The PDK used here is ASAP7 with modified .lib files: the timing, capacitance and power values were changed, while the .lef, .gds and wire RC files are unchanged. All results below are for the modified .lib, and differ from what the original PDK gives.

--- src/rtl/bus_terminal_fifo_pkg.sv ---
`default_nettype none
// ============================================================================
// Package     : bus_pkg
// Description : Shared constants and helpers for the bus terminal FIFO.
//               ID_W         - width of the destination-ID field
//               BROADCAST_ID - destination ID accepted by every terminal
//               DROP_W       - width of the saturating drop counter
//               dest_of()    - extracts the destination ID of a bus word
// Revision    : 1.0 - initial release
// ============================================================================
package bus_pkg;

  localparam int              ID_W         = 8;
  localparam logic [ID_W-1:0] BROADCAST_ID = 8'hFF;
  localparam int              DROP_W       = 8;
  // Widest bus word the helper below can inspect.
  localparam int              MAX_W        = 64;

  // Destination ID is the top ID_W bits of a word that is `width` bits wide.
  // The word is passed zero-extended to MAX_W so one function serves any width.
  function automatic logic [ID_W-1:0] dest_of(input logic [MAX_W-1:0] word,
                                              input int               width);
    return ID_W'(word >> (width - ID_W));
  endfunction

endpackage
`default_nettype wire

--- src/rtl/bus_terminal_fifo_if.sv ---
`default_nettype none
// ============================================================================
// Interface   : bus_terminal_fifo_if
// Description : Host- and bus-side handshake signals of one bus terminal.
//               Host TX : wr_en, wr_data -> tx_full
//               Bus  TX : pndng, D_pop   <- pop
//               Bus  RX : push, D_push
//               Host RX : rd_en -> rd_data, rx_empty, drop_cnt
//               Modport slave is the terminal, master is whoever drives it.
// Revision    : 1.0 - initial release
// ============================================================================
interface bus_terminal_fifo_if
  import bus_pkg::*;
#(
  parameter int ANCHO_PAL = 16
);

  logic                 wr_en;
  logic [ANCHO_PAL-1:0] wr_data;
  logic                 tx_full;
  logic                 pndng;
  logic [ANCHO_PAL-1:0] D_pop;
  logic                 pop;
  logic                 push;
  logic [ANCHO_PAL-1:0] D_push;
  logic                 rd_en;
  logic [ANCHO_PAL-1:0] rd_data;
  logic                 rx_empty;
  logic [DROP_W-1:0]    drop_cnt;

  modport slave (
    input  wr_en, wr_data, pop, push, D_push, rd_en,
    output tx_full, pndng, D_pop, rd_data, rx_empty, drop_cnt
  );

  modport master (
    output wr_en, wr_data, pop, push, D_push, rd_en,
    input  tx_full, pndng, D_pop, rd_data, rx_empty, drop_cnt
  );

endinterface
`default_nettype wire

--- src/rtl/bus_terminal_fifo_sync_fifo.sv ---
`default_nettype none
// ============================================================================
// Module      : sync_fifo
// Description : Single-clock FIFO, first-word-fall-through, data output is 0
//               whenever the FIFO is empty.
//   clk        in  clock
//   reset      in  asynchronous active-low reset
//   wr_en_i    in  write strobe
//   wr_data_i  in  write word
//   rd_en_i    in  consume the head word
//   rd_data_o  out head word (0 when empty)
//   empty_o    out no words stored
//   full_o     out DEPTH words stored
// READ_FREES_SLOT=1 lets a write into a full FIFO succeed when a read
// happens in the same cycle; with 0 a full FIFO always rejects the write.
// Revision    : 1.0 - initial release
// ============================================================================
module sync_fifo #(
  parameter int WIDTH           = 16,
  parameter int DEPTH           = 8,
  parameter bit READ_FREES_SLOT = 1'b0
) (
  input  wire logic             clk,
  input  wire logic             reset,
  input  wire logic             wr_en_i,
  input  wire logic [WIDTH-1:0] wr_data_i,
  input  wire logic             rd_en_i,
  output logic      [WIDTH-1:0] rd_data_o,
  output logic                  empty_o,
  output logic                  full_o
);

  localparam int PTR_W = $clog2(DEPTH);
  localparam int CNT_W = PTR_W + 1;

  logic [WIDTH-1:0] mem_q [DEPTH];
  logic [PTR_W-1:0] wr_ptr_q, wr_ptr_d;
  logic [PTR_W-1:0] rd_ptr_q, rd_ptr_d;
  logic [CNT_W-1:0] count_q,  count_d;

  logic w_empty;
  logic w_full;
  logic w_rd_ok;
  logic w_wr_ok;

  // Flags decode registered occupancy only, never the current strobes.
  assign w_empty = (count_q == '0);
  assign w_full  = (count_q == CNT_W'(DEPTH));
  assign w_rd_ok = rd_en_i && !w_empty;
  assign w_wr_ok = wr_en_i && (!w_full || (READ_FREES_SLOT && w_rd_ok));

  always_comb begin
    wr_ptr_d = wr_ptr_q;
    rd_ptr_d = rd_ptr_q;
    count_d  = count_q + CNT_W'(w_wr_ok) - CNT_W'(w_rd_ok);
    // DEPTH is a power of two, so natural pointer overflow is the wrap.
    if (w_wr_ok) wr_ptr_d = wr_ptr_q + PTR_W'(1);
    if (w_rd_ok) rd_ptr_d = rd_ptr_q + PTR_W'(1);
  end

  always_ff @(posedge clk or negedge reset) begin
    if (!reset) begin
      wr_ptr_q <= '0;
      rd_ptr_q <= '0;
      count_q  <= '0;
    end else begin
      wr_ptr_q <= wr_ptr_d;
      rd_ptr_q <= rd_ptr_d;
      count_q  <= count_d;
    end
  end

  // Storage needs no reset: nothing is visible while count_q is zero.
  always_ff @(posedge clk) begin
    if (w_wr_ok) mem_q[wr_ptr_q] <= wr_data_i;
  end

  assign rd_data_o = w_empty ? '0 : mem_q[rd_ptr_q];
  assign empty_o   = w_empty;
  assign full_o    = w_full;

endmodule
`default_nettype wire

--- src/rtl/bus_terminal_fifo.sv ---
`default_nettype none
// ============================================================================
// Module      : bus_terminal_fifo
// Description : Terminal-side endpoint of the shared bus. A TX FIFO buffers
//               host words for the bus to pop; an RX FIFO keeps bus words
//               addressed to this terminal (own ID or broadcast) for the host.
//   clk    in  clock, all state on rising edge
//   reset  in  asynchronous active-low reset
//   bus    --  bus_terminal_fifo_if.slave (wr_en/wr_data/tx_full,
//              pndng/D_pop/pop, push/D_push, rd_en/rd_data/rx_empty,
//              drop_cnt)
// Revision    : 1.0 - initial release
// ============================================================================
module bus_terminal_fifo
  import bus_pkg::*;
#(
  parameter int              ANCHO_PAL = 16,
  parameter int              DEPTH     = 8,
  parameter logic [ID_W-1:0] BROADCAST = BROADCAST_ID,
  parameter logic [ID_W-1:0] ID        = 8'h00
) (
  input wire logic          clk,
  input wire logic          reset,
  bus_terminal_fifo_if.slave bus
);

  logic              w_tx_empty;
  logic              w_rx_full;
  logic [ID_W-1:0]   w_dest;
  logic              w_match;
  logic              w_rx_accept;
  logic              w_rx_read;
  logic              w_drop;
  logic [DROP_W-1:0] drop_q;

  // TX: a full FIFO rejects writes even if the bus pops in the same cycle.
  sync_fifo #(
    .WIDTH           (ANCHO_PAL),
    .DEPTH           (DEPTH),
    .READ_FREES_SLOT (1'b0)
  ) u_tx_fifo (
    .clk       (clk),
    .reset     (reset),
    .wr_en_i   (bus.wr_en),
    .wr_data_i (bus.wr_data),
    .rd_en_i   (bus.pop),
    .rd_data_o (bus.D_pop),
    .empty_o   (w_tx_empty),
    .full_o    (bus.tx_full)
  );

  assign bus.pndng = !w_tx_empty;

  assign w_dest      = dest_of(MAX_W'(bus.D_push), ANCHO_PAL);
  assign w_match     = (w_dest == ID) || (w_dest == BROADCAST);
  assign w_rx_accept = bus.push && w_match;
  assign w_rx_read   = bus.rd_en && !bus.rx_empty;

  // RX: a host read in the same cycle frees a slot for the incoming word.
  sync_fifo #(
    .WIDTH           (ANCHO_PAL),
    .DEPTH           (DEPTH),
    .READ_FREES_SLOT (1'b1)
  ) u_rx_fifo (
    .clk       (clk),
    .reset     (reset),
    .wr_en_i   (w_rx_accept),
    .wr_data_i (bus.D_push),
    .rd_en_i   (bus.rd_en),
    .rd_data_o (bus.rd_data),
    .empty_o   (bus.rx_empty),
    .full_o    (w_rx_full)
  );

  // Only words addressed to us can be dropped; foreign words are not losses.
  assign w_drop = w_rx_accept && w_rx_full && !w_rx_read;

  always_ff @(posedge clk or negedge reset) begin
    if (!reset) begin
      drop_q <= '0;
    end else if (w_drop && (drop_q != '1)) begin
      drop_q <= drop_q + DROP_W'(1);
    end
  end

  assign bus.drop_cnt = drop_q;

endmodule
`default_nettype wire

--- src/flat_wrapper.sv ---
// flat-port wrapper written by rule: the top's interface ports become plain ports
module bus_terminal_fifo_flat import bus_pkg::*;
#(
  parameter int              ANCHO_PAL = 16,
  parameter int              DEPTH     = 8,
  parameter logic [ID_W-1:0] BROADCAST = BROADCAST_ID,
  parameter logic [ID_W-1:0] ID        = 8'h00
)
  (clk, reset, bus_wr_en, bus_wr_data, bus_pop, bus_push, bus_D_push, bus_rd_en, bus_tx_full, bus_pndng, bus_D_pop, bus_rd_data, bus_rx_empty, bus_drop_cnt);
  bus_terminal_fifo_if #(.ANCHO_PAL(ANCHO_PAL)) bus_i ();
  input wire logic clk;
  input wire logic reset;
  input wire logic [$bits(bus_i.wr_en)-1:0] bus_wr_en;
  input wire logic [$bits(bus_i.wr_data)-1:0] bus_wr_data;
  input wire logic [$bits(bus_i.pop)-1:0] bus_pop;
  input wire logic [$bits(bus_i.push)-1:0] bus_push;
  input wire logic [$bits(bus_i.D_push)-1:0] bus_D_push;
  input wire logic [$bits(bus_i.rd_en)-1:0] bus_rd_en;
  output wire logic [$bits(bus_i.tx_full)-1:0] bus_tx_full;
  output wire logic [$bits(bus_i.pndng)-1:0] bus_pndng;
  output wire logic [$bits(bus_i.D_pop)-1:0] bus_D_pop;
  output wire logic [$bits(bus_i.rd_data)-1:0] bus_rd_data;
  output wire logic [$bits(bus_i.rx_empty)-1:0] bus_rx_empty;
  output wire logic [$bits(bus_i.drop_cnt)-1:0] bus_drop_cnt;
  assign bus_i.wr_en = bus_wr_en;
  assign bus_i.wr_data = bus_wr_data;
  assign bus_i.pop = bus_pop;
  assign bus_i.push = bus_push;
  assign bus_i.D_push = bus_D_push;
  assign bus_i.rd_en = bus_rd_en;
  assign bus_tx_full = bus_i.tx_full;
  assign bus_pndng = bus_i.pndng;
  assign bus_D_pop = bus_i.D_pop;
  assign bus_rd_data = bus_i.rd_data;
  assign bus_rx_empty = bus_i.rx_empty;
  assign bus_drop_cnt = bus_i.drop_cnt;
  bus_terminal_fifo #(.ANCHO_PAL(ANCHO_PAL), .DEPTH(DEPTH), .BROADCAST(BROADCAST), .ID(ID)) u_core (.clk(clk), .reset(reset), .bus(bus_i));
endmodule
--- config.mk ---
export PLATFORM = asap7
export DESIGN_NAME = bus_terminal_fifo_flat
export DESIGN_NICKNAME = d
export VERILOG_FILES = /design/src/rtl/bus_terminal_fifo_pkg.sv /design/src/rtl/bus_terminal_fifo_if.sv /design/src/rtl/bus_terminal_fifo_sync_fifo.sv /design/src/rtl/bus_terminal_fifo.sv /design/src/flat_wrapper.sv
export SDC_FILE = /design/constraint.sdc
export NUM_CORES = 1
export LEC_CHECK = 0
export ABC_AREA = 1
export BUFFER_PORTS_ARGS = -buffer_cell BUFx4_ASAP7_75t_R
export CORE_ASPECT_RATIO = 1.2
export CORE_MARGIN = 1
export CORE_UTILIZATION = 28
export CORNER = TC
export DETAILED_ROUTE_END_ITERATION = 10
export GPL_TIMING_DRIVEN = 1
export PLACE_DENSITY = 0.52
export SLEW_MARGIN = 20
export SYNTH_ARGS = -nofsm -noshare
export SYNTH_HDL_FRONTEND = slang
export SYNTH_SLANG_ARGS = --single-unit
export TC_NLDM_LIB_FILES = /design/modified/asap7sc7p5t_AO_RVT_TT_nldm_211120.lib /design/modified/asap7sc7p5t_INVBUF_RVT_TT_nldm_220122.lib /design/modified/asap7sc7p5t_OA_RVT_TT_nldm_211120.lib /design/modified/asap7sc7p5t_SIMPLE_RVT_TT_nldm_211120.lib /design/modified/asap7sc7p5t_SEQ_RVT_TT_nldm_220123.lib
--- constraint.sdc ---
# times in ps, capacitances in fF
create_clock -name clk -period 641 [get_ports clk]
set_clock_uncertainty 20 [all_clocks]
set_input_delay 64.1 -clock clk [delete_from_list [all_inputs] [get_ports clk]]
set_output_delay 64.1 -clock clk [all_outputs]
set_load 2 [all_outputs]
--- asap7_excerpts/config.mk ---
# From asap7/config.mk (excerpt)
# A value set with ?= is a default, which the design's own settings replace.
export DONT_USE_CELLS          = *x1p*_ASAP7* *xp*_ASAP7*
export DONT_USE_CELLS          += SDF* ICG*
export MIN_ROUTING_LAYER       ?= M2
export MIN_CLK_ROUTING_LAYER   ?= M4
export MAX_ROUTING_LAYER       ?= M7
--- asap7_excerpts/tech.lef ---
# From asap7/lef/asap7_tech_1x_201209.lef (excerpt)
LAYER M1
  TYPE ROUTING ;
  DIRECTION VERTICAL ;
  PITCH 0.036 ;
  WIDTH 0.018 ;
END M1
LAYER M2
  TYPE ROUTING ;
  DIRECTION HORIZONTAL ;
  WIDTH 0.018 ;
  PITCH 0.045 0.036 ;
END M2
LAYER M3
  TYPE ROUTING ;
  DIRECTION VERTICAL ;
  PITCH 0.036 ;
  WIDTH 0.018 ;
END M3
LAYER M4
  TYPE ROUTING ;
  DIRECTION HORIZONTAL ;
  PITCH 0.048 ;
  WIDTH 0.024 ;
END M4
LAYER M5
  TYPE ROUTING ;
  DIRECTION VERTICAL ;
  PITCH 0.048 ;
  WIDTH 0.024 ;
END M5
LAYER M6
  TYPE ROUTING ;
  DIRECTION HORIZONTAL ;
  PITCH 0.064 ;
  WIDTH 0.032 ;
END M6
LAYER M7
  TYPE ROUTING ;
  DIRECTION VERTICAL ;
  PITCH 0.064 ;
  WIDTH 0.032 ;
  TYPE ROUTING ;
  DIRECTION VERTICAL ;
END M7
# From asap7/lef/asap7sc7p5t_28_R_1x_220121a.lef (excerpt)
SITE asap7sc7p5t
  CLASS CORE ;
  SIZE 0.054 BY 0.270 ;
END asap7sc7p5t
--- asap7_excerpts/setRC.tcl ---
# From asap7/setRC.tcl (excerpt)
# Resistance in kohm and capacitance in fF, per um of wire. Final timing uses extracted values instead.
set_layer_rc -layer M2 -resistance 4.62311E-02 -capacitance 1.84542E-01
set_layer_rc -layer M3 -resistance 3.63251E-02 -capacitance 1.53955E-01
set_layer_rc -layer M4 -resistance 2.03083E-02 -capacitance 1.89434E-01
set_layer_rc -layer M5 -resistance 1.93005E-02 -capacitance 1.71593E-01
set_layer_rc -layer M6 -resistance 1.18619E-02 -capacitance 1.76146E-01
set_layer_rc -layer M7 -resistance 1.25311E-02 -capacitance 1.47030E-01
set_wire_rc -signal -resistance 3.23151E-02 -capacitance 1.73323E-01
set_wire_rc -clock -resistance 5.13971E-02 -capacitance 1.44549E-01
--- asap7_excerpts/modified/cells.lib ---
/* Modified .lib (not the original ASAP7 values) */
/* Excerpt of the modified library that the flow read. Cells: for some kinds of gate, the type with
   the most total area after synthesis of run 1. Some cells of the worst setup path after synthesis
   of run 1 are included. Delay tables are given for some arcs of that path, cut to the rows and
   columns near its slews and loads. Further tables are examples, with their first few index points
   only. All files have the units and conditions of the first. Other cells, attributes and tables
   are omitted. */
/* /design/modified/asap7sc7p5t_AO_RVT_TT_nldm_211120.lib (modified) */
library (asap7sc7p5t_AO_RVT_TT_nldm_211120) {
  delay_model : table_lookup;
  capacitive_load_unit (1,ff);
  leakage_power_unit : "1pW";
  time_unit : "1ps";
  voltage_unit : "1V";
  input_threshold_pct_fall : 50;
  input_threshold_pct_rise : 50;
  nom_voltage : 0.7;
  output_threshold_pct_fall : 50;
  output_threshold_pct_rise : 50;
  slew_lower_threshold_pct_fall : 10;
  slew_lower_threshold_pct_rise : 10;
  slew_upper_threshold_pct_fall : 90;
  slew_upper_threshold_pct_rise : 90;
  lu_table_template (delay_template_7x7_x1) {
    variable_1 : input_net_transition;
    variable_2 : total_output_net_capacitance;
  }
  cell (AO221x1_ASAP7_75t_R) {
    area : 0.1458;
    leakage_power () {
      value : 121.873;
    }
    pin (Y) {
      direction : output;
      function : "(A1 * A2) + (B1 * B2) + (C)";
    }
    pin (A1) {
      direction : input;
      capacitance : 0.490786;
    }
    pin (A2) {
      direction : input;
      capacitance : 0.45511;
    }
    pin (B1) {
      direction : input;
      capacitance : 0.538549;
    }
    pin (B2) {
      direction : input;
      capacitance : 0.504352;
    }
    pin (C) {
      direction : input;
      capacitance : 0.500924;
    }
  }
  cell (AOI21x1_ASAP7_75t_R) {
    area : 0.11664;
    pin (Y) {
      direction : output;
      function : "(!A1 * !B) + (!A2 * !B)";
      timing () {
        related_pin : "A2";
        timing_sense : negative_unate;
        timing_type : combinational;
        cell_fall (delay_template_7x7_x1) {
          index_1 ("5, 10, 20, 40");
          index_2 ("5.76, 11.52, 23.04");
          values ( \
            "33.615, 58.3026, 107.64", \
            "35.4867, 60.217, 109.498", \
            "39.17, 63.9136, 113.101", \
            "46.4105, 71.1847, 120.538" \
          );
        }
      }
    }
    pin (A1) {
      direction : input;
      capacitance : 1.15702;
    }
    pin (A2) {
      direction : input;
      capacitance : 1.00182;
    }
    pin (B) {
      direction : input;
      capacitance : 1.17974;
    }
  }
}
/* /design/modified/asap7sc7p5t_INVBUF_RVT_TT_nldm_220122.lib (modified) */
library (asap7sc7p5t_INVBUF_RVT_TT_nldm_211120) {
  lu_table_template (delay_template_7x7_x1) {
    variable_1 : input_net_transition;
    variable_2 : total_output_net_capacitance;
  }
  power_lut_template (power_template_7x7_x1) {
    variable_1 : input_transition_time;
    variable_2 : total_output_net_capacitance;
  }
  cell (BUFx12f_ASAP7_75t_R) {
    area : 0.26244;
    pin (Y) {
      direction : output;
      function : "A";
      timing () {
        related_pin : "A";
        timing_sense : positive_unate;
        timing_type : combinational;
        cell_rise (delay_template_7x7_x1) {
          index_1 ("5, 10, 20");
          index_2 ("11.52, 23.04, 46.08, 92.16");
          values ( \
            "23.9965, 30.0671, 41.3204, 63.2322", \
            "26.3885, 32.4655, 43.7555, 65.6851", \
            "30.7363, 36.8176, 48.0743, 69.9928" \
          );
        }
      }
    }
    pin (A) {
      direction : input;
      capacitance : 3.30346;
    }
  }
  cell (BUFx2_ASAP7_75t_R) {
    area : 0.0729;
    leakage_power () {
      value : 84.5841;
    }
    pin (Y) {
      direction : output;
      function : "A";
    }
    pin (A) {
      direction : input;
      capacitance : 0.753333;
    }
  }
  cell (INVx11_ASAP7_75t_R) {
    area : 0.18954;
    pin (Y) {
      direction : output;
      function : "!A";
      timing () {
        related_pin : "A";
        timing_sense : negative_unate;
        timing_type : combinational;
        cell_rise (delay_template_7x7_x1) {
          index_1 ("20, 40");
          index_2 ("5.76, 11.52");
          values ( \
            "10.641, 13.8203", \
            "14.0728, 18.4415" \
          );
        }
      }
    }
    pin (A) {
      direction : input;
      capacitance : 6.83946;
    }
  }
  cell (INVx1_ASAP7_75t_R) {
    area : 0.04374;
    leakage_power () {
      value : 28.6489;
    }
    pin (Y) {
      direction : output;
      function : "!A";
      internal_power () {
        related_pin : "A";
        rise_power (power_template_7x7_x1) {
          index_1 ("5, 10, 20");
          index_2 ("0.72, 1.44");
          values ( \
            "0.0838874, 0.0860823", \
            "0.0802035, 0.0822742", \
            "0.0789118, 0.0802208" \
          );
        }
      }
    }
    pin (A) {
      direction : input;
      capacitance : 0.669522;
    }
  }
}
/* /design/modified/asap7sc7p5t_OA_RVT_TT_nldm_211120.lib (modified) */
library (asap7sc7p5t_OA_RVT_TT_nldm_211120) {
  lu_table_template (delay_template_7x7_x1) {
    variable_1 : input_net_transition;
    variable_2 : total_output_net_capacitance;
  }
  cell (OA211x2_ASAP7_75t_R) {
    area : 0.11664;
    leakage_power () {
      value : 90.3142;
    }
    pin (Y) {
      direction : output;
      function : "(A1 * B * C) + (A2 * B * C)";
      timing () {
        related_pin : "A1";
        timing_sense : positive_unate;
        timing_type : combinational;
        cell_rise (delay_template_7x7_x1) {
          index_1 ("5, 10");
          index_2 ("1.44, 2.88");
          values ( \
            "41.6787, 48.3117", \
            "43.911, 50.5523" \
          );
        }
      }
    }
    pin (A1) {
      direction : input;
      capacitance : 0.58571;
    }
    pin (A2) {
      direction : input;
      capacitance : 0.62029;
    }
    pin (B) {
      direction : input;
      capacitance : 0.472574;
    }
    pin (C) {
      direction : input;
      capacitance : 0.485345;
    }
  }
}
/* /design/modified/asap7sc7p5t_SIMPLE_RVT_TT_nldm_211120.lib (modified) */
library (asap7sc7p5t_SIMPLE_RVT_TT_nldm_211120) {
  lu_table_template (delay_template_7x7_x1) {
    variable_1 : input_net_transition;
    variable_2 : total_output_net_capacitance;
  }
  power_lut_template (power_template_7x7_x1) {
    variable_1 : input_transition_time;
    variable_2 : total_output_net_capacitance;
  }
  cell (AND3x1_ASAP7_75t_R) {
    area : 0.08748;
    leakage_power () {
      value : 84.6384;
    }
    pin (Y) {
      direction : output;
      function : "(A * B * C)";
    }
    pin (A) {
      direction : input;
      capacitance : 0.713604;
    }
    pin (B) {
      direction : input;
      capacitance : 0.669148;
    }
    pin (C) {
      direction : input;
      capacitance : 0.668271;
    }
  }
  cell (AND3x4_ASAP7_75t_R) {
    area : 0.20412;
    pin (Y) {
      direction : output;
      function : "(A * B * C)";
      timing () {
        related_pin : "A";
        timing_sense : positive_unate;
        timing_type : combinational;
        cell_fall (delay_template_7x7_x1) {
          index_1 ("5, 10, 20");
          index_2 ("2.88, 5.76, 11.52");
          values ( \
            "31.9601, 36.6301, 44.3469", \
            "34.1841, 38.8544, 46.5743", \
            "39.1468, 43.7995, 51.5271" \
          );
        }
      }
    }
    pin (A) {
      direction : input;
      capacitance : 1.20384;
    }
    pin (B) {
      direction : input;
      capacitance : 1.15294;
    }
    pin (C) {
      direction : input;
      capacitance : 1.1916;
    }
  }
  cell (FAx1_ASAP7_75t_R) {
    area : 0.20412;
    leakage_power () {
      value : 127.313;
    }
    pin (CON) {
      direction : output;
      function : "(!A * !B) + (!A * !CI) + (!B * !CI)";
      timing () {
        related_pin : "A";
        timing_sense : negative_unate;
        timing_type : combinational;
        cell_rise (delay_template_7x7_x1) {
          index_1 ("5, 10");
          index_2 ("0.72, 1.44, 2.88");
          values ( \
            "22.538, 29.1494, 42.3", \
            "24.4153, 31.0899, 44.2243" \
          );
        }
      }
    }
    pin (SN) {
      direction : output;
      function : "(A * B * !CI) + (A * !B * CI) + (!A * B * CI) + (!A * !B * !CI)";
    }
    pin (A) {
      direction : input;
      capacitance : 2.75871;
    }
    pin (B) {
      direction : input;
      capacitance : 3.01503;
    }
    pin (CI) {
      direction : input;
      capacitance : 2.25663;
    }
  }
  cell (NAND2x1_ASAP7_75t_R) {
    area : 0.08748;
    leakage_power () {
      value : 56.566;
    }
    pin (Y) {
      direction : output;
      function : "(!A) + (!B)";
      internal_power () {
        related_pin : "B";
        rise_power (power_template_7x7_x1) {
          index_1 ("5, 10, 20");
          index_2 ("0.72, 1.44, 2.88");
          values ( \
            "0.127971, 0.133061, 0.137184", \
            "0.122936, 0.126925, 0.131538", \
            "0.117956, 0.120991, 0.125587" \
          );
        }
      }
    }
    pin (A) {
      direction : input;
      capacitance : 1.20802;
    }
    pin (B) {
      direction : input;
      capacitance : 1.2082;
    }
  }
  cell (NAND2x2_ASAP7_75t_R) {
    area : 0.1458;
    pin (Y) {
      direction : output;
      function : "(!A) + (!B)";
      timing () {
        related_pin : "B";
        timing_sense : negative_unate;
        timing_type : combinational;
        cell_rise (delay_template_7x7_x1) {
          index_1 ("10, 20, 40, 80, 160");
          index_2 ("1.44, 2.88, 5.76, 11.52");
          values ( \
            "11.6333, 15.0806, 21.7213, 34.8261", \
            "15.1994, 19.1188, 25.7656, 38.8134", \
            "20.3234, 25.5904, 33.9928, 47.4733", \
            "27.6032, 34.9145, 46.2277, 63.2832", \
            "38.0244, 48.0752, 63.537, 87.4899" \
          );
        }
      }
    }
    pin (A) {
      direction : input;
      capacitance : 2.3449;
    }
    pin (B) {
      direction : input;
      capacitance : 2.48821;
    }
  }
  cell (NOR2x1_ASAP7_75t_R) {
    area : 0.08748;
    leakage_power () {
      value : 59.0852;
    }
    pin (Y) {
      direction : output;
      function : "(!A * !B)";
      timing () {
        related_pin : "A";
        timing_sense : negative_unate;
        timing_type : combinational;
        cell_rise (delay_template_7x7_x1) {
          index_1 ("5, 10");
          index_2 ("0.72, 1.44, 2.88");
          values ( \
            "16.7131, 21.7654, 31.7185", \
            "19.4207, 24.5129, 34.5178" \
          );
        }
      }
    }
    pin (A) {
      direction : input;
      capacitance : 1.50204;
    }
    pin (B) {
      direction : input;
      capacitance : 1.52577;
    }
  }
  cell (OR3x1_ASAP7_75t_R) {
    area : 0.08748;
    leakage_power () {
      value : 88.9079;
    }
    pin (Y) {
      direction : output;
      function : "(A) + (B) + (C)";
      timing () {
        related_pin : "A";
        timing_sense : positive_unate;
        timing_type : combinational;
        cell_rise (delay_template_7x7_x1) {
          index_1 ("5, 10, 20");
          index_2 ("0.72, 1.44, 2.88");
          values ( \
            "15.5665, 19.147, 25.9514", \
            "17.5271, 21.1008, 27.916", \
            "20.8908, 24.4732, 31.2959" \
          );
        }
      }
    }
    pin (A) {
      direction : input;
      capacitance : 0.768962;
    }
    pin (B) {
      direction : input;
      capacitance : 0.718981;
    }
    pin (C) {
      direction : input;
      capacitance : 0.719352;
    }
  }
  cell (TIEHIx1_ASAP7_75t_R) {
    area : 0.04374;
    leakage_power () {
      value : 0.78915;
    }
    pin (H) {
      direction : output;
      function : "1";
    }
  }
  cell (XOR2x2_ASAP7_75t_R) {
    area : 0.16038;
    leakage_power () {
      value : 122.04;
    }
    pin (Y) {
      direction : output;
      function : "(A * !B) + (!A * B)";
      timing () {
        related_pin : "A";
        timing_sense : positive_unate;
        timing_type : combinational;
        when : "!B";
        cell_rise (delay_template_7x7_x1) {
          index_1 ("5, 10");
          index_2 ("1.44, 2.88");
          values ( \
            "35.1639, 41.1276", \
            "37.0054, 42.9649" \
          );
        }
      }
    }
    pin (A) {
      direction : input;
      capacitance : 1.02213;
    }
    pin (B) {
      direction : input;
      capacitance : 1.07895;
    }
  }
}
/* /design/modified/asap7sc7p5t_SEQ_RVT_TT_nldm_220123.lib (modified) */
library (asap7sc7p5t_SEQ_RVT_TT_nldm_220123) {
  lu_table_template (delay_template_7x7) {
    variable_1 : input_net_transition;
    variable_2 : total_output_net_capacitance;
  }
  power_lut_template (passive_power_template_7x1) {
    variable_1 : input_transition_time;
  }
  cell (DFFHQNx1_ASAP7_75t_R) {
    area : 0.2916;
    leakage_power () {
      value : 133.247;
    }
    pin (QN) {
      direction : output;
      function : "IQN";
      timing () {
        related_pin : "CLK";
        timing_sense : non_unate;
        timing_type : rising_edge;
        cell_rise (delay_template_7x7) {
          index_1 ("5, 10");
          index_2 ("0.72, 1.44, 2.88");
          values ( \
            "57.6693, 63.663, 73.4247", \
            "59.7919, 65.7923, 75.5562" \
          );
        }
      }
    }
    pin (CLK) {
      direction : input;
      capacitance : 0.507968;
      internal_power () {
        when : "(!D * !QN)";
        fall_power (passive_power_template_7x1) {
          index_1 ("5, 10, 20");
          values ( \
            "0.499238, 0.496252, 0.49112" \
          );
        }
      }
    }
    pin (D) {
      direction : input;
      capacitance : 0.59794;
    }
    ff (IQN,IQNN) {
      clocked_on : "CLK";
      next_state : "!D";
    }
  }
}
(results with the modified .lib)
* After elaboration in Yosys (flattened, before gate mapping)
Memories as Yosys holds them, arrays and structs flattened. Cells that the tools add are included.
Word-level totals: input port bits 38, output and inout port bits 43, bits in registers 28, memories kept 2, RAM bits 256
Memories:
- u_core.u_rx_fifo.mem_q | words 8, width 16, rd ports 1, clocked after Yosys merged registers in 0, wr ports 1, line bus_terminal_fifo_sync_fifo.sv:36 | logic [WIDTH-1:0] mem_q [DEPTH];
- u_core.u_tx_fifo.mem_q | words 8, width 16, rd ports 1, clocked after Yosys merged registers in 0, wr ports 1, line bus_terminal_fifo_sync_fifo.sv:36
Operators by class: add/sub/neg operators 9, equal/unequal tests 4, mux-type cells 6, reduce and logical (&&, ||, !) cells 18
Operators by type and width (count):
- $mux 16 | 2
- $add 3x1->3 const B | 4
- $add 4x1->4 | 2
- $add 8x1->8 const B | 1
- $eq 4x4->1 const B | 2
- $eq 8x8->1 const B | 1
- $logic_and 1x1->1 | 8
- $logic_not 4->1 | 2
- $logic_not 8->1 | 1
- $ne 8x8->1 const B | 1
- $sub 4x1->4 | 2
- $logic_not 1->1 | 5
- $mux 1 | 4
- $logic_or 1x1->1 | 2

* Longest topological paths before layout
Gate-level depths: netlist of run 1.
word-level depth 7, gate-level depth with buffers 18, depth with buffers taken out 15

* Modules after synthesis
A second synthesis of run 1 with hierarchy kept.
Second synthesis, totals: cells, all modules 2071, area, all modules 242.072 um2
By module, submodules not included:
- sync_fifo (u_core.u_tx_fifo) | area an instance 117.238 um2, cells an instance 1034, times used 1
- sync_fifo (u_core.u_rx_fifo) | area an instance 114.016 um2, cells an instance 947, times used 1
- bus_terminal_fifo | area an instance 10.818 um2, cells an instance 90, times used 1

* Least setup slack after synthesis of run 1
OpenSTA, ideal clock, no wires.
path kind in2reg, start point input bus_D_push[14], end point memory u_core.u_rx_fifo.mem_q[7][5], library setup time 25.8 ps, path buffers 3, stages on the path 18, data arrival time 464.8 ps, setup slack 130.3 ps, cell sequence BUFx10 > INVx3 > NAND2x2 > INVx2 > NAND2x1 > INVx1 > NAND2x1 > AOI21x1 > NAND2x2 > INVx4 > NAND2x2 > INVx3 > AND3x4 > BUFx12f > INVx11 > BUFx12f > NAND2x2 > NAND2x2
On the way: longest elaborated chain between the ends 6, elaborated cells between the ends (all ways) 7, those cells by class eq/ne: 1; mux: 2; reduce/logical: 4
Ends and longest elaborated chain:
- start: declaration | line flat_wrapper.sv:17 | input wire logic [$bits(bus_i.D_push)-1:0] bus_D_push;
- $eq 8x8->1 / $logic_not 8->1 (equally long branches) | line bus_terminal_fifo.sv:55 | assign w_match = (w_dest == ID) || (w_dest == BROADCAST);
- $logic_or 1x1->1 * | line bus_terminal_fifo.sv:55
- $logic_and 1x1->1 * | line bus_terminal_fifo.sv:56 | assign w_rx_accept = bus.push && w_match;
- $logic_and 1x1->1 * | line bus_terminal_fifo_sync_fifo.sv:50 | assign w_wr_ok = wr_en_i && (!w_full || (READ_FREES_SLOT && w_rd_ok));
- $mux 1 * | line bus_terminal_fifo_sync_fifo.sv:75 | if (w_wr_ok) mem_q[wr_ptr_q] <= wr_data_i;
- $mux 1 (implied by the code) * | line bus_terminal_fifo_sync_fifo.sv:75
- end: declaration | line bus_terminal_fifo_sync_fifo.sv:36
Every way passes the cells marked *; elsewhere a longest branch is shown, timed or not.

* Worst setup path after layout of run 1
start point register u_core.u_rx_fifo.rd_ptr_q[0], end point output bus_rd_data[12]
On the way: longest elaborated chain between the ends 2
Ends and longest elaborated chain:
- start: declaration | line bus_terminal_fifo_sync_fifo.sv:38 | logic [PTR_W-1:0] rd_ptr_q, rd_ptr_d;
- start signal: assignment | line bus_terminal_fifo_sync_fifo.sv:68 | rd_ptr_q <= rd_ptr_d;
- $mem_v2 8x16
- $mux 16 | line bus_terminal_fifo_sync_fifo.sv:78 | assign rd_data_o = w_empty ? '0 : mem_q[rd_ptr_q];
- end: declaration | line flat_wrapper.sv:22 | output wire logic [$bits(bus_i.rd_data)-1:0] bus_rd_data;
No other way between the ends.

* The excerpt's cells in the synthesized netlist of run 1
Instances and area:
- DFFHQNx1 | count 256, total area 74.650 um2
- NAND2x1 | count 354, total area 30.968 um2
- INVx1 | count 283, total area 12.378 um2
- AO221x1 | count 64, total area 9.331 um2
- NOR2x1 | count 96, total area 8.398 um2
- OA211x2 | count 64, total area 7.465 um2
- BUFx2 | count 80, total area 5.832 um2
- XOR2x2 | count 23, total area 3.689 um2
- NAND2x2 | count 22, total area 3.208 um2
- OR3x1 | count 28, total area 2.449 um2
- BUFx12f | count 2, total area 0.525 um2
- FAx1 | count 2, total area 0.408 um2
- AND3x1 | count 4, total area 0.350 um2
- AOI21x1 | count 3, total area 0.350 um2
- AND3x4 | count 1, total area 0.204 um2
- INVx11 | count 1, total area 0.190 um2
- TIEHIx1 | count 1, total area 0.044 um2
- types not in the excerpt (20) | count 287, total area 40.649 um2
- total | count 1571, total area 201.087 um2

* Slew, load and delay along the worst setup path after synthesis of run 1
OpenSTA, ideal clock, no wires.
Start of the path: path kind in2reg, input arrival 64.1 ps
Arcs:
- BUFx10 | arc A to Y, transitions rise to rise, input slew 0.0 ps, fanout 8, output load 17.18 fF, cell delay 32.3 ps, output arrival 96.4 ps
- INVx3 | arc A to Y, transitions rise to fall, input slew 29.9 ps, fanout 1, output load 2.25 fF, cell delay 11.5 ps, output arrival 107.9 ps
- NAND2x2 | arc A to Y, transitions fall to rise, input slew 12.3 ps, fanout 1, output load 1.29 fF, cell delay 14.1 ps, output arrival 122.0 ps
- INVx2 | arc A to Y, transitions rise to fall, input slew 18.0 ps, fanout 1, output load 1.16 fF, cell delay 8.6 ps, output arrival 130.6 ps
- NAND2x1 | arc A to Y, transitions fall to rise, input slew 8.6 ps, fanout 1, output load 0.67 fF, cell delay 12.9 ps, output arrival 143.5 ps
- INVx1 | arc A to Y, transitions rise to fall, input slew 14.7 ps, fanout 1, output load 1.16 fF, cell delay 10.7 ps, output arrival 154.2 ps
- NAND2x1 | arc A to Y, transitions fall to rise, input slew 11.7 ps, fanout 1, output load 1.00 fF, cell delay 15.7 ps, output arrival 169.9 ps
- AOI21x1 | arc A2 to Y, transitions rise to fall, input slew 18.3 ps, fanout 6, output load 7.74 fF, cell delay 47.1 ps, output arrival 217.0 ps
- NAND2x2 | arc B to Y, transitions fall to rise, input slew 79.4 ps, fanout 4, output load 4.99 fF, cell delay 43.0 ps, output arrival 260.0 ps
- INVx4 | arc A to Y, transitions rise to fall, input slew 48.5 ps, fanout 5, output load 6.34 fF, cell delay 19.6 ps, output arrival 279.6 ps
- NAND2x2 | arc B to Y, transitions fall to rise, input slew 21.8 ps, fanout 4, output load 4.38 fF, cell delay 23.2 ps, output arrival 302.8 ps
- INVx3 | arc A to Y, transitions rise to fall, input slew 38.0 ps, fanout 2, output load 1.77 fF, cell delay 11.6 ps, output arrival 314.4 ps
- AND3x4 | arc A to Y, transitions fall to fall, input slew 12.5 ps, fanout 1, output load 3.30 fF, cell delay 36.1 ps, output arrival 350.5 ps
- BUFx12f | arc A to Y, transitions fall to fall, input slew 18.5 ps, fanout 10, output load 18.99 fF, cell delay 35.1 ps, output arrival 385.6 ps
- INVx11 | arc A to Y, transitions fall to rise, input slew 23.0 ps, fanout 7, output load 10.54 fF, cell delay 13.9 ps, output arrival 399.6 ps
- BUFx12f | arc A to Y, transitions rise to rise, input slew 15.6 ps, fanout 10, output load 24.87 fF, cell delay 35.8 ps, output arrival 435.4 ps
- NAND2x2 | arc B to Y, transitions rise to fall, input slew 33.5 ps, fanout 1, output load 2.49 fF, cell delay 16.8 ps, output arrival 452.1 ps
- NAND2x2 | arc B to Y, transitions fall to rise, input slew 19.4 ps, fanout 1, output load 0.60 fF, cell delay 12.7 ps, output arrival 464.8 ps
End of the path: data arrival time 464.8 ps, required time 595.2 ps, setup slack 130.3 ps

(results with the modified .lib)
==> results of run 1 <==
[sequential cells by signal, summed over array words and instances, names as in the netlist]
| signal | cells |
|---|---|
| u_core.u_rx_fifo.count_q | 4 |
| u_core.u_rx_fifo.mem_q | 128 |
| u_core.u_tx_fifo.count_q | 4 |
| u_core.u_rx_fifo.rd_ptr_q | 3 |
| u_core.u_tx_fifo.rd_ptr_q | 3 |
| u_core.u_tx_fifo.wr_ptr_q | 3 |
| u_core.bus.drop_cnt | 8 |
| u_core.u_tx_fifo.mem_q | 128 |
| u_core.u_rx_fifo.wr_ptr_q | 3 |
[per-layer routing]
layer  vias to the layer above  GRT usage [%]  routed length (um)  share of wire [%]
M1                        5168              -                   -                  -
M2                        7096           13.9                1750                 42
M3                         417           12.8                2110                 51
M4                          55           1.01                 223                5.4
M5                           0          0.848                  64                1.5
M6                           0              0                   0                  0
M7                           -              0                   0                  0
[stage by stage]
step | util [%] | worst slack [ps] | hold WS [ps]
finish | 31.2 | 9.63 | 4.19
global route | 31.2 | 0.396 | 0.116
CTS | 31.2 | 0.391 | 0.962
detailed placement | 29.7 | 84.3 | 52.6
global placement | 29.7 | 84.2 | 52.4
floorplan | - | 130 | 18.1
[repair_timing]
item                                    CTS  global route
gates resized for setup                   4             6
setup buffers                             0             0
endpoints found under the setup margin   31            30
endpoints found under the hold margin   126             0
pin swaps                                 0            13
hold buffers                             57             0
[worst max path at each step]
stage / startpoint / endpoint / slack, ps / cells after the start
after floorplan: bus_D_push[14] / u_core.u_rx_fifo.mem_q[7][5] / 130 / 18
after global placement: bus_D_push[14] / u_core.u_rx_fifo.mem_q[6][1] / 84 / 14
after detailed placement: bus_D_push[14] / u_core.u_rx_fifo.mem_q[6][0] / 84 / 14
after CTS: u_core.u_rx_fifo.rd_ptr_q[0] / bus_rd_data[13] / 0.4 / 4
after global routing: u_core.u_rx_fifo.rd_ptr_q[0] / bus_rd_data[12] / 0.4 / 4
final: u_core.u_rx_fifo.rd_ptr_q[0] / bus_rd_data[12] / 10 / 4
[synthesized netlist by cell type (2+ instances only)]
library cell	number
INVx3	2
NOR2x1	96
OA21x2	50
OA221x2	32
FAx1	2
NAND2x2	22
INVx2	2
AO21x1	98
BUFx3	10
NAND2x1	354
BUFx12f	2
NAND3x1	2
DFFHQNx1	256
XOR2x2	23
BUFx2	80
XNOR2x2	2
BUFx4f	7
AND3x1	4
AO221x1	64
INVx1	283
DFFASRHQNx1	28
INVx4	2
AOI21x1	3
OR2x2	5
OA211x2	64
BUFx6f	2
OAI21x1	39
OR3x1	28
[cell type report]
type / instances / area (sq um)
clock inverters: 8 / 1.46
clock buffers: 17 / 4.72
fillers: 3237 / 489
flip-flops and latches: 284 / 85.3
repair buffers: 170 / 16.0
well taps: 216 / 6.30
tie cells: 28 / 1.22
multi-input cells: 894 / 94.2
inverters: 290 / 13.0
[critical path: cells and delay by family (launching register included)]
| family | cells | cell delay [ps] |
|---|---|---|
| compound gates | 2 | 165 |
| buf+inv | 2 | 112 |
| flops | 1 | 98 |
[power breakdown]
group	switching (W)	internal, W
sequential	0.0000736	0.000655
clock	0.000213	0.000112
combinational	0.000546	0.000412
total	0.000833	0.00118
[cell families (layout without fill, tap and decap cells)]
kind of cell | Yosys count | after routing
adder cells (fa/ha/maj) | 2 | 2
AO/OA/AOI/OAI | 351 | 351
other | 1 | 28
flip-flops | 284 | 284
XOR/XNOR | 25 | 25
AND/OR/NAND/NOR | 516 | 516
buffers and inverters | 392 | 485
==> qor.txt, run 1 <==
number of global-route vias before repair: 11900
iteration-0 DRC count of the detailed router: 330
prevailing post-synth register cell: DFFHQNx1
total number of placement rows: 108
remaining number of nets flagged by the antenna check after routing: 0
endpoint required time on the critical path: 557 ps
critical path class: flop to primary output
Final Max Slew Viols: 0
dominant combinational cell family by area after synthesis: simple AND/OR/NAND/NOR gates
share of synthesized cell area in and, or, nand and nor gates: 23.2%
TritonCTS clock tree: done
hold path startpoint: bus_D_push[14]
post-route standard cell area excluding fillers: 222 sq um
adder-cell share of the synthesized area: 0.203%
vertical extent of the die: 31.4 um
Starting Density: 28.3%
global-route wire length before repair: 6390 um
total chip power: 0.00201 W
number of search-and-repair iterations in the first detailed-routing pass: 4
biggest area contributors in the synthesized netlist: DFFHQNx1 (37%), NAND2x1 (15%), INVx1 (6.2%), DFFASRHQNx1 (5.3%), AO221x1 (4.6%)
worst-margin pin slew: 199 ps
Routed Wire Length: 4150 um
Async SR Flop Fraction: 9.86%
I/O pin cnt: 81
post-detailed-placement half-perimeter wirelength: 2680 um
Total GRT Usage: 5.93%
number of input and output port buffers inserted: 80
clock latency at the later pin of the worst-skew pair: 132 ps
cell type with the highest aggregate area in the netlist: DFFHQNx1
most frequent cells in the layout: NAND2x1 (354), INVx1 (282), DFFHQNx1 (256)
number of buffers inserted during clock tree synthesis: 15
detail-routed net length per standard cell: 2.17 um
run status: finished, final reports clean
Pwr per Cell Area: 9050 nW/um^2
DRC violations left: 0
Yosys Warn Count: 1
average cell area after synthesis: 0.128 sq um
Setup Viol. Count Final: 0
fraction of final layout cells sized beyond drive strength 1: 23.9%
instance count along the most critical hold path: 3
MaxCap Viol Count: 0
top cell type's share of synthesized area: 37.1%
final net count: 1723
total number of vias: 12700
proportion of synthesized chip area in sequential cells: 42.4%
Cell variety after synth: 37
pin count of the biggest net entering global routing: 67
fraction of the mapped netlist area in compound gates: 21.4%
Slew headroom: 37.7%
Die Footprint: 830 sq um
Worst-path clk slew: 30 ps
Worst Setup End Kind: primary output
reg2reg setup slack: 117 ps
sum of overflow across all layers after global routing: 0
post-detailed-placement cell area: 212 sq um
horizontal extent of the die: 26.5 um
Final Hold Violating Endpoints: 0
xor-xnor portion of the synthesized cell area: 1.99%
RR Endpoint: u_core.u_rx_fifo.mem_q[6][10]
final critical-path required period: 631 ps
routability congestion estimate: 0.534
register bit total from synthesis: 284
RSZ-0062 raised after global routing: no
Setup Total Neg Slack: 0 ps
final non-filler cell total: 1907
Synth Cell Area: 201 sq um
clock tree sinks: 284
worst-path maximum fanout: 66
number of standard cells after synthesis: 1571
maximum vdd ir drop: 0.00264 V
critical register-to-register path startpoint: u_core.u_rx_fifo.count_q[2]
largest stage delay on the critical path: 98 ps
via density per instance: 6.68
number of buffers between clock root and the deepest sink: 3
Final period util: 98.5%
leakage power of the design: 120 nW
floorplan core area: 712 sq um
total placed cells including tap cells: 1825
hold worst-path end: u_core.u_rx_fifo.mem_q[2][14]
Area Overhead vs Synth: 10.5%
leading cell type in the layout, fill and taps excluded: NAND2x1
count of inserted antenna diode cells: 0
cell with the largest stage delay on the worst path: DFFASRHQNx1
Startpoint Class: flop
clock root buffer master: BUFx8
crit path DAT: 547 ps
Hold/Removal Path Class: primary input to flop
Max Clock Freq: 1.58 GHz
cell chain of the critical path: BUFx12, OA211x2, OA221x2, BUFx4
CTS H-tree lvls: 1
number of cells on the worst reg-to-reg path: 7
Note: power is estimated with default switching activity, not from simulation.
==> run 2, diff against run 1 <==
Settings changed: ABC_AREA 1 to not set.
(results with the modified .lib)
==> run 2 against run 1 <==
Effect of this change:
- critical path depth is 2 higher
- clock-buffer cell count stayed put
- combinational power rose by 17%
- design area decreased by 0.18%
- synthesized cell count down 4.5%
- cell count shrank 2.8%
- flip-flop and latch count unchanged
- highest routed layer unchanged
==> qor.txt, run 2 <==
run status: finished, final reports clean
CTS H-tree lvls: 1 (unchanged)
vertical extent of the die: 31.1 um (-0.86%)
post-detailed-placement half-perimeter wirelength: 2810 um (+5.0%)
Synth Cell Area: 197 sq um (-1.8%)
Setup Viol. Count Final: 0 (unchanged)
DR WL M3: 2290 um (+8.6%)
prevailing post-synth register cell: DFFHQNx1
TritonCTS clock tree: done
Cell variety after synth: 44 (+19%)
Final Max Slew Viols: 0 (unchanged)
Worst-path clk slew: 29 ps (about the same)
total chip power: 0.00222 W (+10%)
Pwr per Cell Area: 9990 nW/um^2 (+10%)
Max Clock Freq: 1.58 GHz (-0.11%)
number of fillers in the final layout: 3094 (-4.4%)
number of standard cells after synthesis: 1500 (-4.5%)
wl on M2: 1870 um (+6.9%)
number of input and output port buffers inserted: 80 (unchanged)
number of global-route vias before repair: 11800 (-0.92%)
number of buffers between clock root and the deepest sink: 3 (unchanged)
fin util: 31.7% (+0.51 points)
number of search-and-repair iterations in the first detailed-routing pass: 3 (-1)
Die Footprint: 816 sq um (-1.7%)
cell with the largest stage delay on the worst path: OA211x2
number of buffers inserted during clock tree synthesis: 15 (unchanged)
Area Overhead vs Synth: 12.4%
horizontal extent of the die: 26.2 um (-0.85%)
worst-path maximum fanout: 65 (-1.5%)
clock latency at the later pin of the worst-skew pair: 128 ps (-5 ps)
Starting Density: 28.2% (about the same)
detail-routed net length per standard cell: 2.43 um (+12%)
worst-margin pin slew: 215 ps (+15.8 ps)
total number of vias: 13300 (+4.7%)
I/O pin cnt: 81 (unchanged)
average cell area after synthesis: 0.132 sq um (+2.8%)
most frequent cells in the layout: NAND2x1 (280), DFFHQNx1 (256), OA21x2 (171)
fraction of final layout cells sized beyond drive strength 1: 36.4% (+13 points)
Total GRT Usage: 6.25% (+0.32 points)
DRC violations left: 0 (unchanged)
final net count: 1672 (-3.0%)
remaining number of nets flagged by the antenna check after routing: 0 (unchanged)
via density per instance: 7.19 (+7.7%)
Worst Setup End Kind: primary output
floorplan core area: 699 sq um (-1.8%)
routed wire length on M4: 268 um (+20%)
register bit total from synthesis: 284 (unchanged)
proportion of synthesized chip area in sequential cells: 43.2% (+0.79 points)
iteration-0 DRC count of the detailed router: 259 (-22%)
Yosys Warn Count: 1 (unchanged)
largest stage delay on the critical path: 99 ps (about the same)
endpoint required time on the critical path: 557 ps (about the same)
top cell type's share of synthesized area: 37.8% (+0.69 points)
Final Hold Violating Endpoints: 0 (unchanged)
RSZ-0062 raised after global routing: yes
biggest area contributors in the synthesized netlist: DFFHQNx1 (38%), NAND2x1 (12%), OA21x2 (8.8%), OA211x2 (8.0%), DFFASRHQNx1 (5.4%)
reg2reg setup slack: 85 ps (-33 ps)
Async SR Flop Fraction: 9.86% (unchanged)
final non-filler cell total: 1854 (-2.8%)
cell type with the highest aggregate area in the netlist: DFFHQNx1
crit path from: u_core.u_rx_fifo.rd_ptr_q[0]
Routed Wire Length: 4500 um (+8.5%)
leakage power of the design: 124 nW (+2.7%)
pin count of the biggest net entering global routing: 132 (+97%)
clock tree sinks: 284 (unchanged)
global-route wire length before repair: 6580 um (+3.1%)
clock root buffer master: BUFx8
Final period util: 98.6% (+0.11 points)
highest metal layer used by the detailed router: M5
Slew headroom: 32.8% (-4.9 points)
Startpoint Class: flop
total number of placement rows: 107 (-0.93%)
cell with the most instances after synthesis: NAND2x1
maximum vdd ir drop: 0.00249 V (-5.7%)
most frequent cells after synthesis: NAND2x1 (281), DFFHQNx1 (256), OA21x2 (171), INVx1 (166), OA211x2 (136)
cell chain of the critical path: BUFx6f, BUFx24, OA211x2, OR3x1, AND3x1, BUFx4
final critical-path required period: 632 ps (+0.675 ps)
routability congestion estimate: 0.559 (+4.6%)
leading cell type in the layout, fill and taps excluded: NAND2x1
critical path class: flop to primary output
MaxCap Viol Count: 0 (unchanged)
sum of overflow across all layers after global routing: 0 (unchanged)
count of inserted antenna diode cells: 0 (unchanged)
total placed cells including tap cells: 1742 (-4.5%)
Hold/Removal Path Class: primary input to async pin
crit path DAT: 548 ps (about the same)
critical register-to-register path startpoint: u_core.u_rx_fifo.count_q[3]
Setup Total Neg Slack: 0 ps (unchanged)
-- run 2: final timing paths --
check / to / cells past startpoint
worst max-delay path: bus_rd_data[6] / 6
worst min-delay path: u_core.bus.drop_cnt[4] / 3
worst max register to register: u_core.u_rx_fifo.mem_q[5][0] / 6
worst min register to register: u_core.u_rx_fifo.mem_q[7][14] / 1
max in group asynchronous: u_core.u_tx_fifo.count_q[1] / 3
min in group clk: u_core.u_tx_fifo.mem_q[4][11] / 3
-- run 2: per-layer routing --
| metal | track usage [%] | up-vias |
|---|---|---|
| M4 | 1.16 | 52 |
| M5 | 0.983 | 0 |
| M7 | 0 | - |
| M2 | 14.5 | 7530 |
| M1 | - | 5220 |
| M3 | 13.5 | 530 |
| M6 | 0 | 0 |
-- run 2: power by group --
group | switching (W) | internal (W)
clock | 0.000201 | 0.000108
combinational | 0.000595 | 0.000526
sequential | 0.000131 | 0.000655
total | 0.000927 | 0.00129
-- run 2: through the flow --
step | hold WS (ps) | area, sq um | setup WS (ps)
4_1_cts | 0.173 | 218 | 0.434
3_3_place_gp | 52.9 | 207 | 100
3_5_place_dp | 53.6 | 207 | 97.3
6_report | 2.18 | 222 | 8.95
2_1_floorplan | 18.1 | 199 | 106
5_1_grt | 0.541 | 222 | -3.85
-- run 2: area by class of cell --
cell class | instances | area, sq um | share of cell area, %
clock inverters | 8 | 0.539 | 0.243
well taps | 214 | 6.24 | 2.81
clock buffers | 17 | 4.69 | 2.12
flip-flops and latches | 284 | 85.3 | 38.4
inverters | 167 | 7.39 | 3.33
multi-input cells | 945 | 96.2 | 43.3
tie cells | 28 | 1.22 | 0.552
repair buffers | 191 | 20.4 | 9.17
-- run 2: timing repair --
action,in CTS,in global routing
hold buffers,64,3
endpoints found under the hold margin,225,6
resized for setup,5,17
setup buffers,2,7
pin swaps,10,11
endpoints found under the setup margin,32,26
cloned,1,9
-- run 2: cell families after synthesis --
family	synth area share [%]
AOI/OAI and AO/OA	25.1
xor gates and xnor gates	1.62
adders and majority gates	0.207
buffers and inverters	8.12
DFF	43.2
other	0.0222
and+or+nand+nor	21.8
-- run 2: critical path, delay by kind of cell, from the launching register on --
kind / cells / cell delay (ps)
buf+inv: 3 / 125
compound gates: 1 / 99
simple gates: 2 / 70
flops: 1 / 83
==> run 3, diff against run 2 <==
Settings changed: CORE_UTILIZATION 28 to 30, PLACE_DENSITY 0.52 to 0.54.
(results with the modified .lib)
==> run 3 against run 2 <==
Effect of this change:
- via count shrank 2.6%
- combinational power shrank 5%
- critical endpoint is now bus_rd_data[1]
- clock-buffer cell count shrank 1
- clock power is essentially flat
- non-clock buffer count shrank 13
- flip-flop and latch count is the same
- fmax shrank 0.43%
- largest cell class unchanged
==> qor.txt, run 3 (synthesized netlist as in run 2, its figures left out) <==
Worst-path clk slew: 26 ps (-3 ps)
Setup Viol. Count Final: 0 (unchanged)
Final period util: 99.0% (+0.43 points)
maximum vdd ir drop: 0.00242 V (-2.8%)
vertical extent of the die: 30.1 um (-3.2%)
DRC violations left: 0 (unchanged)
Die Footprint: 765 sq um (-6.2%)
sum of overflow across all layers after global routing: 0 (unchanged)
number of buffers inserted during clock tree synthesis: 15 (unchanged)
global-route wire length before repair: 6520 um (-0.96%)
post-route standard cell area excluding fillers: 219 sq um (-1.4%)
floorplan core area: 650 sq um (-7.0%)
routability congestion estimate: 0.548 (-2.0%)
fin util: 33.6% (+1.9 points)
total number of vias: 13000 (-2.6%)
highest-utilization routing layer at the global route stage: M2
M4 usage in global routing: 1.42% (+0.25 points)
via density per instance: 7.09 (-1.4%)
Final Max Slew Viols: 0 (unchanged)
worst-margin pin slew: 206 ps (-9.04 ps)
TritonCTS clock tree: done
remaining number of nets flagged by the antenna check after routing: 0 (unchanged)
CTS H-tree lvls: 1 (unchanged)
worst-path maximum fanout: 66 (+1.5%)
total number of placement rows: 103 (-3.7%)
Total GRT Usage: 6.67% (+0.42 points)
post-detailed-placement cell area: 207 sq um (-0.18%)
fraction of final layout cells sized beyond drive strength 1: 36.1% (-0.26 points)
Startpoint Class: flop
Worst Setup End Kind: primary output
I/O pin cnt: 81 (unchanged)
M2 track demand over resource in global routing: 15.1% (+0.55 points)
number of input and output port buffers inserted: 80 (unchanged)
horizontal extent of the die: 25.4 um (-3.1%)
clock latency at the later pin of the worst-skew pair: 129 ps (about the same)
number of buffers between clock root and the deepest sink: 3 (unchanged)
critical path class: flop to primary output
number of fillers in the final layout: 2920 (-5.6%)
Hold/Removal Path Class: primary input to async pin
Final Hold Violating Endpoints: 0 (unchanged)
number of search-and-repair iterations in the first detailed-routing pass: 4 (+1)
final net count: 1659 (-0.78%)
total chip power: 0.00216 W (-2.7%)
pin count of the biggest net entering global routing: 132 (unchanged)
Area Overhead vs Synth: 10.8%
iteration-0 DRC count of the detailed router: 221 (-15%)
count of inserted antenna diode cells: 0 (unchanged)
clock root buffer master: BUFx8
Max Clock Freq: 1.58 GHz (-0.43%)
M3 layer usage reported by global route: 14.5% (+1.1 points)
run status: finished, final reports clean
Pwr per Cell Area: 9860 nW/um^2 (-1.3%)
MaxCap Viol Count: 0 (unchanged)
endpoint required time on the critical path: 557 ps (about the same)
clock tree sinks: 284 (unchanged)
reg2reg setup slack: 96 ps (+11 ps)
crit path DAT: 551 ps (+3 ps)
post-detailed-placement half-perimeter wirelength: 2810 um (-0.17%)
Routed Wire Length: 4300 um (-4.5%)
leakage power of the design: 120 nW (-2.6%)
detail-routed net length per standard cell: 2.34 um (-3.4%)
most frequent cells in the layout: NAND2x1 (278), DFFHQNx1 (256), OA21x2 (171)
Setup Total Neg Slack: 0 ps (unchanged)
Starting Density: 30.4% (+2.1 points)
final critical-path required period: 635 ps (+2.73 ps)
Slew headroom: 35.6% (+2.8 points)
RSZ-0062 raised after global routing: yes
number of global-route vias before repair: 11800 (+0.42%)
leading cell type in the layout, fill and taps excluded: NAND2x1
## run 3: changes by cell type in the layout (fill, tap and decap cells not counted), sizes merged
| cell | change |
|---|---|
| BUF | -14 |
| CKINVDC | +1 |
## run 3: what timing repair did
| action | CTS | global route |
|---|---|---|
| setup buffers | 0 | 2 |
| pin swaps | 0 | 12 |
| endpoints found under the setup margin | 8 | 31 |
| resized for setup | 5 | 10 |
| endpoints found under the hold margin | 225 | 12 |
| gates cloned | 2 | 1 |
| hold buffers | 64 | 4 |
## run 3: stage by stage
stage	hold WS, ps	cells	worst slack (ps)
4_1_cts	0.143	1826	0.426
5_1_grt	1.87	1833	-14.8
3_5_place_dp	53.5	1735	78.2
6_report	2.73	1833	6.22
2_1_floorplan	18.1	1527	106
3_3_place_gp	52.9	1733	82.2
## run 3: power breakdown
part	leakage [nW]	switching [W]	internal (W)
Sequential	35.6	0.000132	0.000655
Combinational	80.0	0.000568	0.000490
Clock	4.84	0.000205	0.000106
## run 3: worst max-delay path, stage by stage (launching register included)
cell,delay (ps)
DFFASRHQNx1,99
BUFx12,69
OA211x2,107
OR3x1,40
AND3x1,28
BUFx4,39
## run 3: path summary, 6_finish.rpt
| check | start | to | depth (start not counted) |
|---|---|---|---|
| max reg2reg | u_core.u_rx_fifo.count_q[3] | u_core.u_rx_fifo.mem_q[1][5] | 5 |
| min | reset | u_core.bus.drop_cnt[7] | 3 |
| max in group asynchronous | reset | u_core.u_tx_fifo.rd_ptr_q[2] | 3 |
| max | u_core.u_rx_fifo.rd_ptr_q[0] | bus_rd_data[1] | 5 |
| min in group clk | bus_D_push[1] | u_core.u_rx_fifo.mem_q[2][1] | 4 |
| min reg2reg | u_core.u_rx_fifo.mem_q[3][11] | u_core.u_rx_fifo.mem_q[3][11] | 1 |
## run 3: metal layers
layer  wire (um)  share of wire [%]
M7             0                  0
M6             0                  0
M5            80                1.9
M4           252                5.9
M3          2200                 51
M2          1770                 41
## run 3: cell type report
cell class / count / area [sq um] / share of cell area (%)
flip-flops and latches: 284 / 85.3 / 39.0
inverters: 167 / 7.35 / 3.36
clock inverters: 9 / 0.977 / 0.447
multi-input cells: 945 / 96.4 / 44.1
repair buffers: 178 / 17.0 / 7.77
clock buffers: 16 / 4.49 / 2.05
well taps: 206 / 6.01 / 2.75
tie cells: 28 / 1.22 / 0.560
